===== config.mk =====
export PLATFORM = asap7
export DESIGN_NAME = pic_bus_write_sequencer
export DESIGN_NICKNAME = d
export VERILOG_FILES = /design/src/rtl/pic8259_pkg.sv /design/src/rtl/pic_bus_edge_detect.sv /design/src/rtl/pic_bus_write_sequencer.sv
export SDC_FILE = /design/constraint.sdc
export NUM_CORES = 1
export LEC_CHECK = 0
export BUFFER_PORTS_ARGS = -buffer_cell BUFx4_ASAP7_75t_R
export CORE_UTILIZATION = 54
export CORNER = TC
export CTS_BUF_LIST = BUFx2_ASAP7_75t_R BUFx4_ASAP7_75t_R BUFx8_ASAP7_75t_R
export DETAILED_ROUTE_END_ITERATION = 8
export PLACE_DENSITY_LB_ADDON = 0.12
export SLEW_MARGIN = 20
export SYNTH_ARGS = -nofsm -noshare
export SYNTH_HDL_FRONTEND = slang
export SYNTH_SLANG_ARGS = --single-unit

===== constraint.sdc =====
# times in ps, capacitances in fF
create_clock -name clock -period 195 [get_ports clock]
set_input_delay 39 -clock clock [delete_from_list [all_inputs] [get_ports clock]]
set_output_delay 39 -clock clock [all_outputs]
set_load 2 [all_outputs]

===== src/rtl/pic8259_pkg.sv =====
// Shared definitions for the 8259A bus front end: init-sequence states and
// the command-byte bit positions the write decoder inspects.
package pic8259_pkg;

  typedef enum logic [1:0] {
    READY     = 2'd0,
    WAIT_ICW2 = 2'd1,
    WAIT_ICW3 = 2'd2,
    WAIT_ICW4 = 2'd3
  } init_state_t;

  localparam int unsigned ICW1_D4   = 4;
  localparam int unsigned OCW_D3    = 3;
  localparam int unsigned ICW1_SNGL = 1;
  localparam int unsigned ICW1_IC4  = 0;

endpackage


===== src/rtl/pic_bus_edge_detect.sv =====
// Registers one active-level bus qualifier and flags the cycle in which it
// is seen low after having been high.
module pic_bus_edge_detect (
  input  logic clock,
  input  logic reset_n,
  input  logic active,
  output logic fall
);

  logic active_q;

  always_ff @(posedge clock or negedge reset_n) begin
    if (!reset_n) begin
      active_q <= 1'b0;
    end else begin
      active_q <= active;
    end
  end

  assign fall = active_q & ~active;

endmodule


===== src/rtl/pic_bus_write_sequencer.sv =====
// 8259A write path: captures CPU writes, decodes each completed write into one
// ICW/OCW strobe and tracks the ICW1..ICW4 initialization sequence.
module pic_bus_write_sequencer
  import pic8259_pkg::*;
(
  input  logic       clock,
  input  logic       reset_n,
  input  logic       chip_select_n,
  input  logic       write_enable_n,
  input  logic       read_enable_n,
  input  logic       address,
  input  logic [7:0] data_bus_in,
  output logic [7:0] internal_data_bus,
  output logic       write_initial_command_word_1,
  output logic       write_initial_command_word_2,
  output logic       write_initial_command_word_3,
  output logic       write_initial_command_word_4,
  output logic       write_operation_control_word_1_registers,
  output logic       write_operation_control_word_2_registers,
  output logic       write_operation_control_word_3_registers,
  output logic       read_strobe,
  output logic       initialization_in_progress
);

  logic        wr_act;
  logic        rd_act;
  logic        wr_fall;
  logic        rd_fall;
  logic [7:0]  data_q;
  logic        a0_q;
  logic        sngl;
  logic        ic4;
  init_state_t state;

  assign wr_act = ~chip_select_n & ~write_enable_n;
  // An overlapping WR# takes the cycle, so it is never seen as a read.
  assign rd_act = ~chip_select_n & ~read_enable_n & write_enable_n;

  pic_bus_edge_detect u_wr_edge (
    .clock   (clock),
    .reset_n (reset_n),
    .active  (wr_act),
    .fall    (wr_fall)
  );

  pic_bus_edge_detect u_rd_edge (
    .clock   (clock),
    .reset_n (reset_n),
    .active  (rd_act),
    .fall    (rd_fall)
  );

  always_ff @(posedge clock or negedge reset_n) begin
    if (!reset_n) begin
      data_q <= '0;
      a0_q   <= 1'b0;
    end else if (wr_act) begin
      data_q <= data_bus_in;
      a0_q   <= address;
    end
  end

  assign internal_data_bus          = data_q;
  assign initialization_in_progress = (state != READY);

  // Strobes are decoded against the current state; the state itself advances
  // one edge later from the registered strobe, as the strobe drops.
  always_ff @(posedge clock or negedge reset_n) begin
    if (!reset_n) begin
      state                                    <= READY;
      sngl                                     <= 1'b1;
      ic4                                      <= 1'b0;
      write_initial_command_word_1             <= 1'b0;
      write_initial_command_word_2             <= 1'b0;
      write_initial_command_word_3             <= 1'b0;
      write_initial_command_word_4             <= 1'b0;
      write_operation_control_word_1_registers <= 1'b0;
      write_operation_control_word_2_registers <= 1'b0;
      write_operation_control_word_3_registers <= 1'b0;
      read_strobe                              <= 1'b0;
    end else begin
      write_initial_command_word_1             <= 1'b0;
      write_initial_command_word_2             <= 1'b0;
      write_initial_command_word_3             <= 1'b0;
      write_initial_command_word_4             <= 1'b0;
      write_operation_control_word_1_registers <= 1'b0;
      write_operation_control_word_2_registers <= 1'b0;
      write_operation_control_word_3_registers <= 1'b0;
      read_strobe                              <= rd_fall;

      if (write_initial_command_word_1) begin
        state <= WAIT_ICW2;
        sngl  <= data_q[ICW1_SNGL];
        ic4   <= data_q[ICW1_IC4];
      end else if (write_initial_command_word_2) begin
        if (!sngl) begin
          state <= WAIT_ICW3;
        end else if (ic4) begin
          state <= WAIT_ICW4;
        end else begin
          state <= READY;
        end
      end else if (write_initial_command_word_3) begin
        state <= ic4 ? WAIT_ICW4 : READY;
      end else if (write_initial_command_word_4) begin
        state <= READY;
      end

      if (wr_fall) begin
        if (!a0_q) begin
          if (data_q[ICW1_D4]) begin
            write_initial_command_word_1 <= 1'b1;
          end else if (state == READY) begin
            if (data_q[OCW_D3]) begin
              write_operation_control_word_3_registers <= 1'b1;
            end else begin
              write_operation_control_word_2_registers <= 1'b1;
            end
          end
        end else begin
          unique case (state)
            WAIT_ICW2: write_initial_command_word_2             <= 1'b1;
            WAIT_ICW3: write_initial_command_word_3             <= 1'b1;
            WAIT_ICW4: write_initial_command_word_4             <= 1'b1;
            READY:     write_operation_control_word_1_registers <= 1'b1;
          endcase
        end
      end
    end
  end

endmodule


==> results.sh, run 1 <==
export IMPL_outcome="finished with violations"
export IMPL_violations_in_the_final_reports="negative setup slack"
export IMPL_clkTransAtPathRegs_ps=37
export IMPL_post_layout_inst_area_um2=21.1
export IMPL_htree_levels=1
export IMPL_slew_worst_pin_ps=55.4
export IMPL_gr_usage_m4_pct=3.56
export IMPL_design_portCount=31
export IMPL_worstReg2RegStart="state[1]"
export IMPL_end_of_the_worst_register_to_register_path="state[1]"
export IMPL_gr_max_usage_layer="M3"
export IMPL_cell_area_synth_um2=14.3
export IMPL_cts_root_buf="BUFx2"
export IMPL_finalHoldViolations=0
export IMPL_die_h_um=7.15
export IMPL_cp_arrival_ps=162
export IMPL_initial_standard_cell_utilization_of_the_core_pct=58.0
export IMPL_grt_max_degree=24
export IMPL_full_die_area_um2=51.1
export IMPL_clock_skew_ps=3.85
export IMPL_synthesis_instances=94
export IMPL_max_cap_viol_count=0
export IMPL_gr_usage_m2_pct=12.5
export IMPL_clock_sink_count=23
export IMPL_cts_tree="built"
export IMPL_dpl_hpwl_um=192
export IMPL_port_buffers=30
export IMPL_critical_path_class="reg2out"
export IMPL_clock_tree_buffer_depth=2
export IMPL_grt_first_pass_wirelength_um=441
export IMPL_first_global_vias=1057
export IMPL_die_w_um=7.15
export IMPL_antennaDiodeCount=0
export IMPL_drt_antenna_violating_nets=0
export IMPL_finish_net_count=180
export IMPL_rsz_0062_raised_after_global_routing="yes"
export IMPL_finalSetupViolCount=3
export IMPL_data_required_critical_path_ps=156
export IMPL_finalWorstSetupSlack_ps=-5.65
export IMPL_yosys_register_bits=23
export IMPL_ys_warn_count=1
export IMPL_r2r_setup_slack_ps=7
export IMPL_power_per_cell_area_nw_per_um2=15500
export IMPL_synthArstFlopShare_pct=100
export IMPL_placement_cell_area_um2=19.2
export IMPL_avgSynthCellArea_um2=0.152
export IMPL_floorplan_rows=18
export IMPL_drcViolationCount=0
export IMPL_synth_top_area_share_pct=61.0
export IMPL_peakVddDrop_v=0.00759
export IMPL_dr_total_vias=1062
export IMPL_ff2ff_path_depth=5
export IMPL_synthTopCellsByArea="DFFASRHQNx1, INVx1, OA21x2"
export IMPL_max_clock_freq_mhz=4980
export IMPL_power_static_leakage_nw=16.2
export IMPL_setup_worst_path_end_class="output port"
export IMPL_globalRoute_totalOverflow=0
export IMPL_tritoncts_buffer_count=3
export IMPL_final_cell_mix="INVx1, DFFASRHQNx1, TIEHIx1"
export IMPL_firstDrtPassIters=2
export IMPL_routed_wl_um=265
export IMPL_timing_max_transition_violations_final=0
export IMPL_m3_layer_usage_reported_by_global_route_pct=14.5
export IMPL_worstSkewPairLatency_ps=48
export IMPL_worstPathMaxFanout=2
export IMPL_seq_area_frac_synth_pct=61.0
export IMPL_place_gp_congestion=0.503
export IMPL_finalCritPeriodShare_pct=103
export IMPL_post_synth_top_area_cell="DFFASRHQNx1"
export IMPL_core_area_um2=24.7
export IMPL_grt_overall_usage_pct=6.90
export IMPL_final_min_clock_period_ps=201
export IMPL_min_path_type="in2async"
export IMPL_synthDistinctLibCells=19
export IMPL_wire_per_inst_um=1.32
export IMPL_flow_area_growth_from_synthesis_pct=47.4
export IMPL_startpoint_type="flop"
export IMPL_initialDrtViolationCount=34
export IMPL_layout_drive_gt1_share_pct=41.2
export IMPL_synth_flop_cell="DFFASRHQNx1"
export IMPL_timing_slew_headroom_pct=82.7
export IMPL_viasPerCell=5.28
export IMPL_timing_setup_tns_ps=-6.47
cells in the mapped netlist (2+ instances only):
library cell,number
AND3x1,6
AND5x1,2
OA21x2,6
NAND2x1,4
OA211x2,2
OR3x1,5
AND2x2,5
DFFASRHQNx1,23
AO21x1,6
INVx1,26
cell families (layout without fill, tap and decap cells):
group | after synthesis | count (layout) | share of synthesized area (%)
AO/OA/AOI/OAI | 15 | 15 | 10.4
other | 1 | 23 | 0.306
AND/OR/NAND/NOR | 27 | 27 | 17.9
flip-flops | 23 | 23 | 61.0
buffers and inverters | 28 | 77 | 10.4
worst max path at each step:
stage	from	slack, ps	end	cells past startpoint
2_1_floorplan	u_wr_edge.active_q	28	write_operation_control_word_2_registers	3
3_3_place_gp	write_enable_n	11	write_operation_control_word_2_registers	4
3_5_place_dp	write_enable_n	9	write_operation_control_word_2_registers	4
4_1_cts	state[1]	-6	initialization_in_progress	2
5_1_grt	state[0]	-13	initialization_in_progress	2
6_report	state[0]	-6	initialization_in_progress	2
routing by layer:
layer	up-vias	wire, um
M1	412	-
M2	568	81
M3	63	141
M4	19	28
M5	0	13
M6	0	0
M7	-	0
where the power goes:
part / internal (mW) / leakage [nW] / switching, mW
registers: 0.129 / 3.79 / 0.0122
clock network: 0.0210 / 0.273 / 0.0401
logic: 0.0680 / 12.2 / 0.0568
total: 0.218 / 16.2 / 0.109
registers in the layout, indices dropped and copies added (netlist names):
name	flops
a0_q	1
ic4	1
internal_data_bus	8
read_strobe	1
sngl	1
state	2
u_rd_edge.active_q	1
u_wr_edge.active_q	1
write_initial_command_word_1	1
write_initial_command_word_2	1
write_initial_command_word_3	1
write_initial_command_word_4	1
write_operation_control_word_1_registers	1
write_operation_control_word_2_registers	1
write_operation_control_word_3_registers	1
through the flow:
stage               total power, mW  std cells  hold slack (ps)  utilization [%]  worst slack (ps)
floorplan                     0.208        116             12.3                -              28.2
global placement              0.243        182             50.9             77.8              10.5
detailed placement            0.245        182             50.9             77.8              8.73
CTS                           0.317        196             8.03             82.9             -6.33
global route                  0.340        201             3.52             85.5             -13.5
finish                        0.327        201             6.61             85.5             -5.65
final cells by class:
class,instances,area [um^2]
Clock buffer,4,0.292
Fill cell,114,3.59
Inverter,27,1.27
Multi-Input combinational cell,42,4.05
Sequential cell,23,8.72
Tap cell,36,1.05
Tie cell,23,1.01
Timing Repair Buffer,46,4.69
worst max-delay path: stages (launching register included):
cell and delay [ps]:
DFFASRHQNx1 72, NAND2x1 21, BUFx4f 21
timing repair:
action / CTS / global route
hold buffers: 1 / 0
setup buffers: 9 / 5
setup endpoints to repair: 9 / 13
pin swaps: 1 / 0
endpoints found under the hold margin: 22 / 0
gates cloned: 0 / 0
resized for setup: 6 / 12
Note: power is estimated with default switching activity, not from simulation.
==> inputs of run 2 (changes only) <==
--- a/config.mk
+++ b/config.mk
@@ -6,6 +6,7 @@
 export NUM_CORES = 1
 export LEC_CHECK = 0
 export BUFFER_PORTS_ARGS = -buffer_cell BUFx4_ASAP7_75t_R
+export CORE_MARGIN = 1.5
 export CORE_UTILIZATION = 54
 export CORNER = TC
 export CTS_BUF_LIST = BUFx2_ASAP7_75t_R BUFx4_ASAP7_75t_R BUFx8_ASAP7_75t_R
==> constraint.sdc (replaced) <==
# times in ps, capacitances in fF
create_clock -name clock -period 195 [get_ports clock]
set_input_delay 39 -clock clock [delete_from_list [all_inputs] [get_ports clock]]
set_output_delay 39 -clock clock [all_outputs]
set_load 0.5 [all_outputs]
==> results.sh, run 2 (synthesis gave the netlist of run 1 again) <==
export IMPL_finish_net_count=175
export IMPL_finalWorstSetupSlack_ps=-1.48
export IMPL_cts_root_buf="BUFx2"
export IMPL_max_clock_freq_mhz=5090
export IMPL_regArea_um2=8.72
export IMPL_initial_standard_cell_utilization_of_the_core_pct=57.4
export IMPL_clock_skew_ps=4.33
export IMPL_num_fill_cells=116
export IMPL_setup_worst_path_end_class="output port"
export IMPL_critical_path_max_stage_delay_ps=72
export IMPL_core_area_um2=24.9
export IMPL_dpl_hpwl_um=204
export IMPL_die_w_um=8.15
export IMPL_post_layout_inst_area_um2=20.6
export IMPL_drt_antenna_violating_nets=0
export IMPL_critical_path_top_delay_family="flip-flops"
export IMPL_wire_per_inst_um=1.39
export IMPL_layout_drive_gt1_share_pct=38.8
export IMPL_globalRoute_totalOverflow=0
export IMPL_flow_area_growth_from_synthesis_pct=43.8
export IMPL_floorplan_rows=18
export IMPL_power_static_leakage_nw=15.2
export IMPL_mostFrequentLayoutCell="INVx1"
export IMPL_grt_max_degree=24
export IMPL_firstDrtPassIters=2
export IMPL_grt_overall_usage_pct=5.24
export IMPL_design_portCount=31
export IMPL_power_per_cell_area_nw_per_um2=15300
export IMPL_finalSetupViolCount=1
export IMPL_htree_levels=1
export IMPL_die_h_um=8.15
export IMPL_final_cell_mix="INVx1, DFFASRHQNx1, TIEHIx1"
export IMPL_viasPerCell=5.31
export IMPL_dr_total_vias=1040
export IMPL_rsz_0062_raised_after_global_routing="yes"
export IMPL_place_gp_congestion=0.516
export IMPL_timing_max_transition_violations_final=0
export IMPL_timing_critical_path_buf_inv=1
export IMPL_worstReg2RegStart="state[1]"
export IMPL_drcViolationCount=0
export IMPL_cts_tree="built"
export IMPL_initialDrtViolationCount=5
export IMPL_end_of_the_worst_register_to_register_path="state[1]"
export IMPL_antennaDiodeCount=0
export IMPL_clock_sink_count=23
export IMPL_port_buffers=30
export IMPL_first_global_vias=1011
export IMPL_min_path_type="in2async"
export IMPL_worstSkewPairLatency_ps=48
export IMPL_final_min_clock_period_ps=196
export IMPL_full_die_area_um2=66.4
export IMPL_worstPathMaxFanout=2
export IMPL_max_cap_viol_count=0
export IMPL_clkTransAtPathRegs_ps=37
export IMPL_cp_arrival_ps=157
export IMPL_path_cells="NAND2x1, BUFx4f"
export IMPL_max_reg_flops=8
export IMPL_peakVddDrop_v=0.00919
export IMPL_slew_worst_pin_ps=59.6
export IMPL_post_layout_nonfiller_instances=196
export IMPL_grt_first_pass_wirelength_um=450
export IMPL_data_required_critical_path_ps=156
export IMPL_violations_in_the_final_reports="negative setup slack"
export IMPL_startpoint_type="flop"
export IMPL_timing_slew_headroom_pct=81.4
export IMPL_slowest_stage="DFFASRHQNx1"
export IMPL_placement_cell_area_um2=19.2
export IMPL_finalCritPeriodShare_pct=101
export IMPL_multi_input_area_um2=4.05
export IMPL_finalPower_mw=0.315
export IMPL_ff2ff_path_depth=5
export IMPL_clock_tree_buffer_depth=2
export IMPL_outcome="finished with violations"
export IMPL_critical_path_class="reg2out"
export IMPL_tritoncts_buffer_count=3
export IMPL_finalHoldViolations=0
export IMPL_r2r_setup_slack_ps=8
export IMPL_dp_cell_count=182
export IMPL_routed_wl_um=273
export IMPL_timing_setup_tns_ps=-1.48
## run 2: cell count changes in the layout (fill, tap and decap cells not counted)
cell	delta
BUFx4f	-1
INVx1	+1
BUFx3	-5
BUFx6f	-1
INVx2	-1
BUFx4	+2
## run 2: final cells by class
type / instances / share of cell area [%]
timing repair buffer: 41 / 20.4
clock buffer: 4 / 1.42
multi-input combinational: 42 / 19.7
sequential: 23 / 42.4
tap: 36 / 5.10
tie: 23 / 4.89
inverter: 27 / 6.09
## run 2: power by group
group,switching [mW],internal (mW),leakage [nW],total [mW]
Combinational,0.0485,0.0647,11.2,0.113
Clock,0.0395,0.0210,0.273,0.0605
Sequential,0.0119,0.129,3.79,0.141
Total,0.0999,0.215,15.2,0.315
## run 2: repair_timing
action,in CTS,in global routing
setup buffers,6,3
pin swaps,1,0
endpoints found under the setup margin,8,11
gates resized for setup,6,8
hold buffers,1,0
endpoints found under the hold margin,22,0
## run 2: how the worst max path moves through the flow
stage / from / endpoint / slack [ps] / cells after the start
detailed placement: write_enable_n / write_operation_control_word_3_registers / 8 / 4
floorplan: u_wr_edge.active_q / write_operation_control_word_2_registers / 28 / 3
finish: state[1] / initialization_in_progress / -1 / 2
CTS: state[0] / initialization_in_progress / -1 / 2
global route: state[1] / initialization_in_progress / -10 / 2
global placement: write_enable_n / write_operation_control_word_2_registers / 10 / 4
## run 2: worst register-to-register path: stages (launching register included)
cell and delay (ps):
DFFASRHQNx1 72, BUFx3 25, BUFx3 21, INVx1 13
AO21x1 18, OA211x2 26
## run 2: stage by stage
step	hold slack (ps)	setup slack [ps]	util, %
after detailed placement	51.1	7.86	77.0
after global placement	51.2	10.4	77.0
after global routing	2.81	-10.1	82.5
final	4.80	-1.48	82.5
after floorplan	12.3	28.2	-
after CTS	8.60	-1.40	80.9
## run 2: per-layer routing
layer  vias up  global-route usage [%]  routed length, um
M3          86                    10.5                144
M2         535                    10.1                 75
M4          17                    2.99                 42
M5           0                    2.11                 11
M1         402                       -                  -
M6           0                       0                  0
M7           -                       0                  0
==> inputs of run 3 (changes only) <==
--- a/config.mk
+++ b/config.mk
@@ -6,12 +6,13 @@
 export NUM_CORES = 1
 export LEC_CHECK = 0
 export BUFFER_PORTS_ARGS = -buffer_cell BUFx4_ASAP7_75t_R
+export CORE_ASPECT_RATIO = 0.9
 export CORE_MARGIN = 1.5
 export CORE_UTILIZATION = 54
 export CORNER = TC
 export CTS_BUF_LIST = BUFx2_ASAP7_75t_R BUFx4_ASAP7_75t_R BUFx8_ASAP7_75t_R
 export DETAILED_ROUTE_END_ITERATION = 8
-export PLACE_DENSITY_LB_ADDON = 0.12
+export PLACE_DENSITY = 0.82
 export SLEW_MARGIN = 20
 export SYNTH_ARGS = -nofsm -noshare
 export SYNTH_HDL_FRONTEND = slang
==> results.sh, run 3 (synthesis gave the netlist of run 1 again) <==
export IMPL_post_place_ws_ps=7.52
export IMPL_critical_path_startpoint="state[1]"
export IMPL_finalHoldViolations=0
export IMPL_timing_max_transition_violations_final=0
export IMPL_clock_skew_ps=4.25
export IMPL_power_static_leakage_nw=16.4
export IMPL_full_die_area_um2=66.4
export IMPL_peakVddDrop_v=0.0112
export IMPL_core_area_um2=24.8
export IMPL_multi_input_area_um2=4.05
export IMPL_dr_total_vias=1078
export IMPL_setup_worst_path_end_class="output port"
export IMPL_flow_area_growth_from_synthesis_pct=47.9
export IMPL_port_buffers=30
export IMPL_m4_wire_len_um=33
export IMPL_place_gp_congestion=0.516
export IMPL_finish_utilization_pct=85.4
export IMPL_clock_tree_buffer_depth=2
export IMPL_violations_in_the_final_reports="negative setup slack"
export IMPL_worstPathMaxFanout=2
export IMPL_final_min_clock_period_ps=199
export IMPL_outcome="finished with violations"
export IMPL_data_required_critical_path_ps=156
export IMPL_layout_drive_gt1_share_pct=41.9
export IMPL_clkTransAtPathRegs_ps=38
export IMPL_max_reg_flops=8
export IMPL_initialDrtViolationCount=16
export IMPL_htree_levels=1
export IMPL_slew_worst_pin_ps=57.2
export IMPL_final_cell_mix="INVx1, DFFASRHQNx1, TIEHIx1"
export IMPL_cp_arrival_ps=160
export IMPL_grt_overall_usage_pct=5.97
export IMPL_initial_standard_cell_utilization_of_the_core_pct=57.7
export IMPL_antennaDiodeCount=0
export IMPL_startpoint_type="flop"
export IMPL_rsz_0062_raised_after_global_routing="yes"
export IMPL_regArea_um2=8.72
export IMPL_wl_m2_um=101
export IMPL_cts_tree="built"
export IMPL_cts_root_buf="BUFx2"
export IMPL_m3_length_um=161
export IMPL_worstSkewPairLatency_ps=49
export IMPL_globalRoute_totalOverflow=0
export IMPL_finalWorstSetupSlack_ps=-3.97
export IMPL_power_per_cell_area_nw_per_um2=15200
export IMPL_critical_path_class="reg2out"
export IMPL_finish_net_count=182
export IMPL_num_fill_cells=102
export IMPL_timing_slew_headroom_pct=82.1
export IMPL_floorplan_rows=17
export IMPL_first_global_vias=1043
export IMPL_ff2ff_path_depth=5
export IMPL_min_path_type="in2async"
export IMPL_r2r_setup_slack_ps=3
export IMPL_viasPerCell=5.36
export IMPL_finalSetupViolCount=1
export IMPL_end_of_the_worst_register_to_register_path="state[1]"
export IMPL_dpl_hpwl_um=217
export IMPL_routed_wl_um=307
export IMPL_drcViolationCount=0
export IMPL_wire_per_inst_um=1.53
export IMPL_grt_max_degree=24
export IMPL_drt_antenna_violating_nets=0
export IMPL_finalCritPeriodShare_pct=102
export IMPL_tritoncts_buffer_count=3
export IMPL_design_portCount=31
export IMPL_die_h_um=7.88
export IMPL_die_w_um=8.42
export IMPL_worstReg2RegStart="write_initial_command_word_3"
export IMPL_grt_first_pass_wirelength_um=496
export IMPL_firstDrtPassIters=2
export IMPL_max_clock_freq_mhz=5030
export IMPL_max_cap_viol_count=0
export IMPL_clock_sink_count=23
==> run 3: cell count changes in the layout (fill, tap and decap cells not counted), sizes merged <==
cell | before | now
BUF | 45 | 51
INV | 27 | 28
==> run 3: per-stage QoR <==
| step | std cells | cell area, um^2 | setup TNS (ps) | power [mW] | hold WS, ps |
|---|---|---|---|---|---|
| detailed placement | 180 | 19.1 | 0 | 0.239 | 51.0 |
| floorplan | 116 | 15.3 | 0 | 0.201 | 12.3 |
| global placement | 180 | 19.1 | 0 | 0.237 | 51.0 |
| global route | 201 | 21.2 | -31.1 | 0.333 | 4.91 |
| CTS | 194 | 20.4 | -4.99 | 0.313 | 6.82 |
| finish | 201 | 21.2 | -3.97 | 0.322 | 5.52 |
==> run 3: metal layers <==
metal  GRT usage (%)  part of all wire [%]  vias to the layer above
M3              12.9                    52                       73
M4              2.41                    11                       16
M1                 -                     -                      416
M7                 0                     0                        -
M5              1.89                   3.6                        0
M2              11.9                    33                      573
M6                 0                     0                        0
==> run 3: how the worst max path moves through the flow <==
| stage | slack, ps | depth (start not counted) | to |
|---|---|---|---|
| floorplan | 28 | 3 | write_operation_control_word_2_registers |
| global placement | 10 | 4 | write_operation_control_word_2_registers |
| detailed placement | 8 | 4 | write_operation_control_word_2_registers |
| CTS | -4 | 2 | initialization_in_progress |
| global route | -9 | 2 | initialization_in_progress |
| finish | -4 | 2 | initialization_in_progress |
==> run 3: cell type report <==
class / instances / share of cell area, %
flip-flops and latches: 23 / 41.2
tie cells: 23 / 4.76
repair buffers: 48 / 22.9
multi-input cells: 42 / 19.2
clock inverters: 1 / 0.276
well taps: 34 / 4.69
inverters: 27 / 6.00
clock buffers: 3 / 1.03
==> run 3: worst max-delay path, stage by stage, from the launching register on <==
cell         delay [ps]
DFFASRHQNx1          73
NAND2x1              19
BUFx4f               19
==> run 3: timing repair <==
action / in CTS / in global routing
hold endpoints to repair: 23 / 0
setup buffers: 9 / 7
gates resized for setup: 7 / 10
setup endpoints to repair: 9 / 13
pin swaps: 1 / 0
hold buffers: 1 / 0
==> run 3: power by group <==
group | leakage, nW | internal (mW) | switching [mW]
clock | 0.256 | 0.0174 | 0.0421
combinational | 12.4 | 0.0687 | 0.0520
sequential | 3.79 | 0.129 | 0.0122
total | 16.4 | 0.215 | 0.106
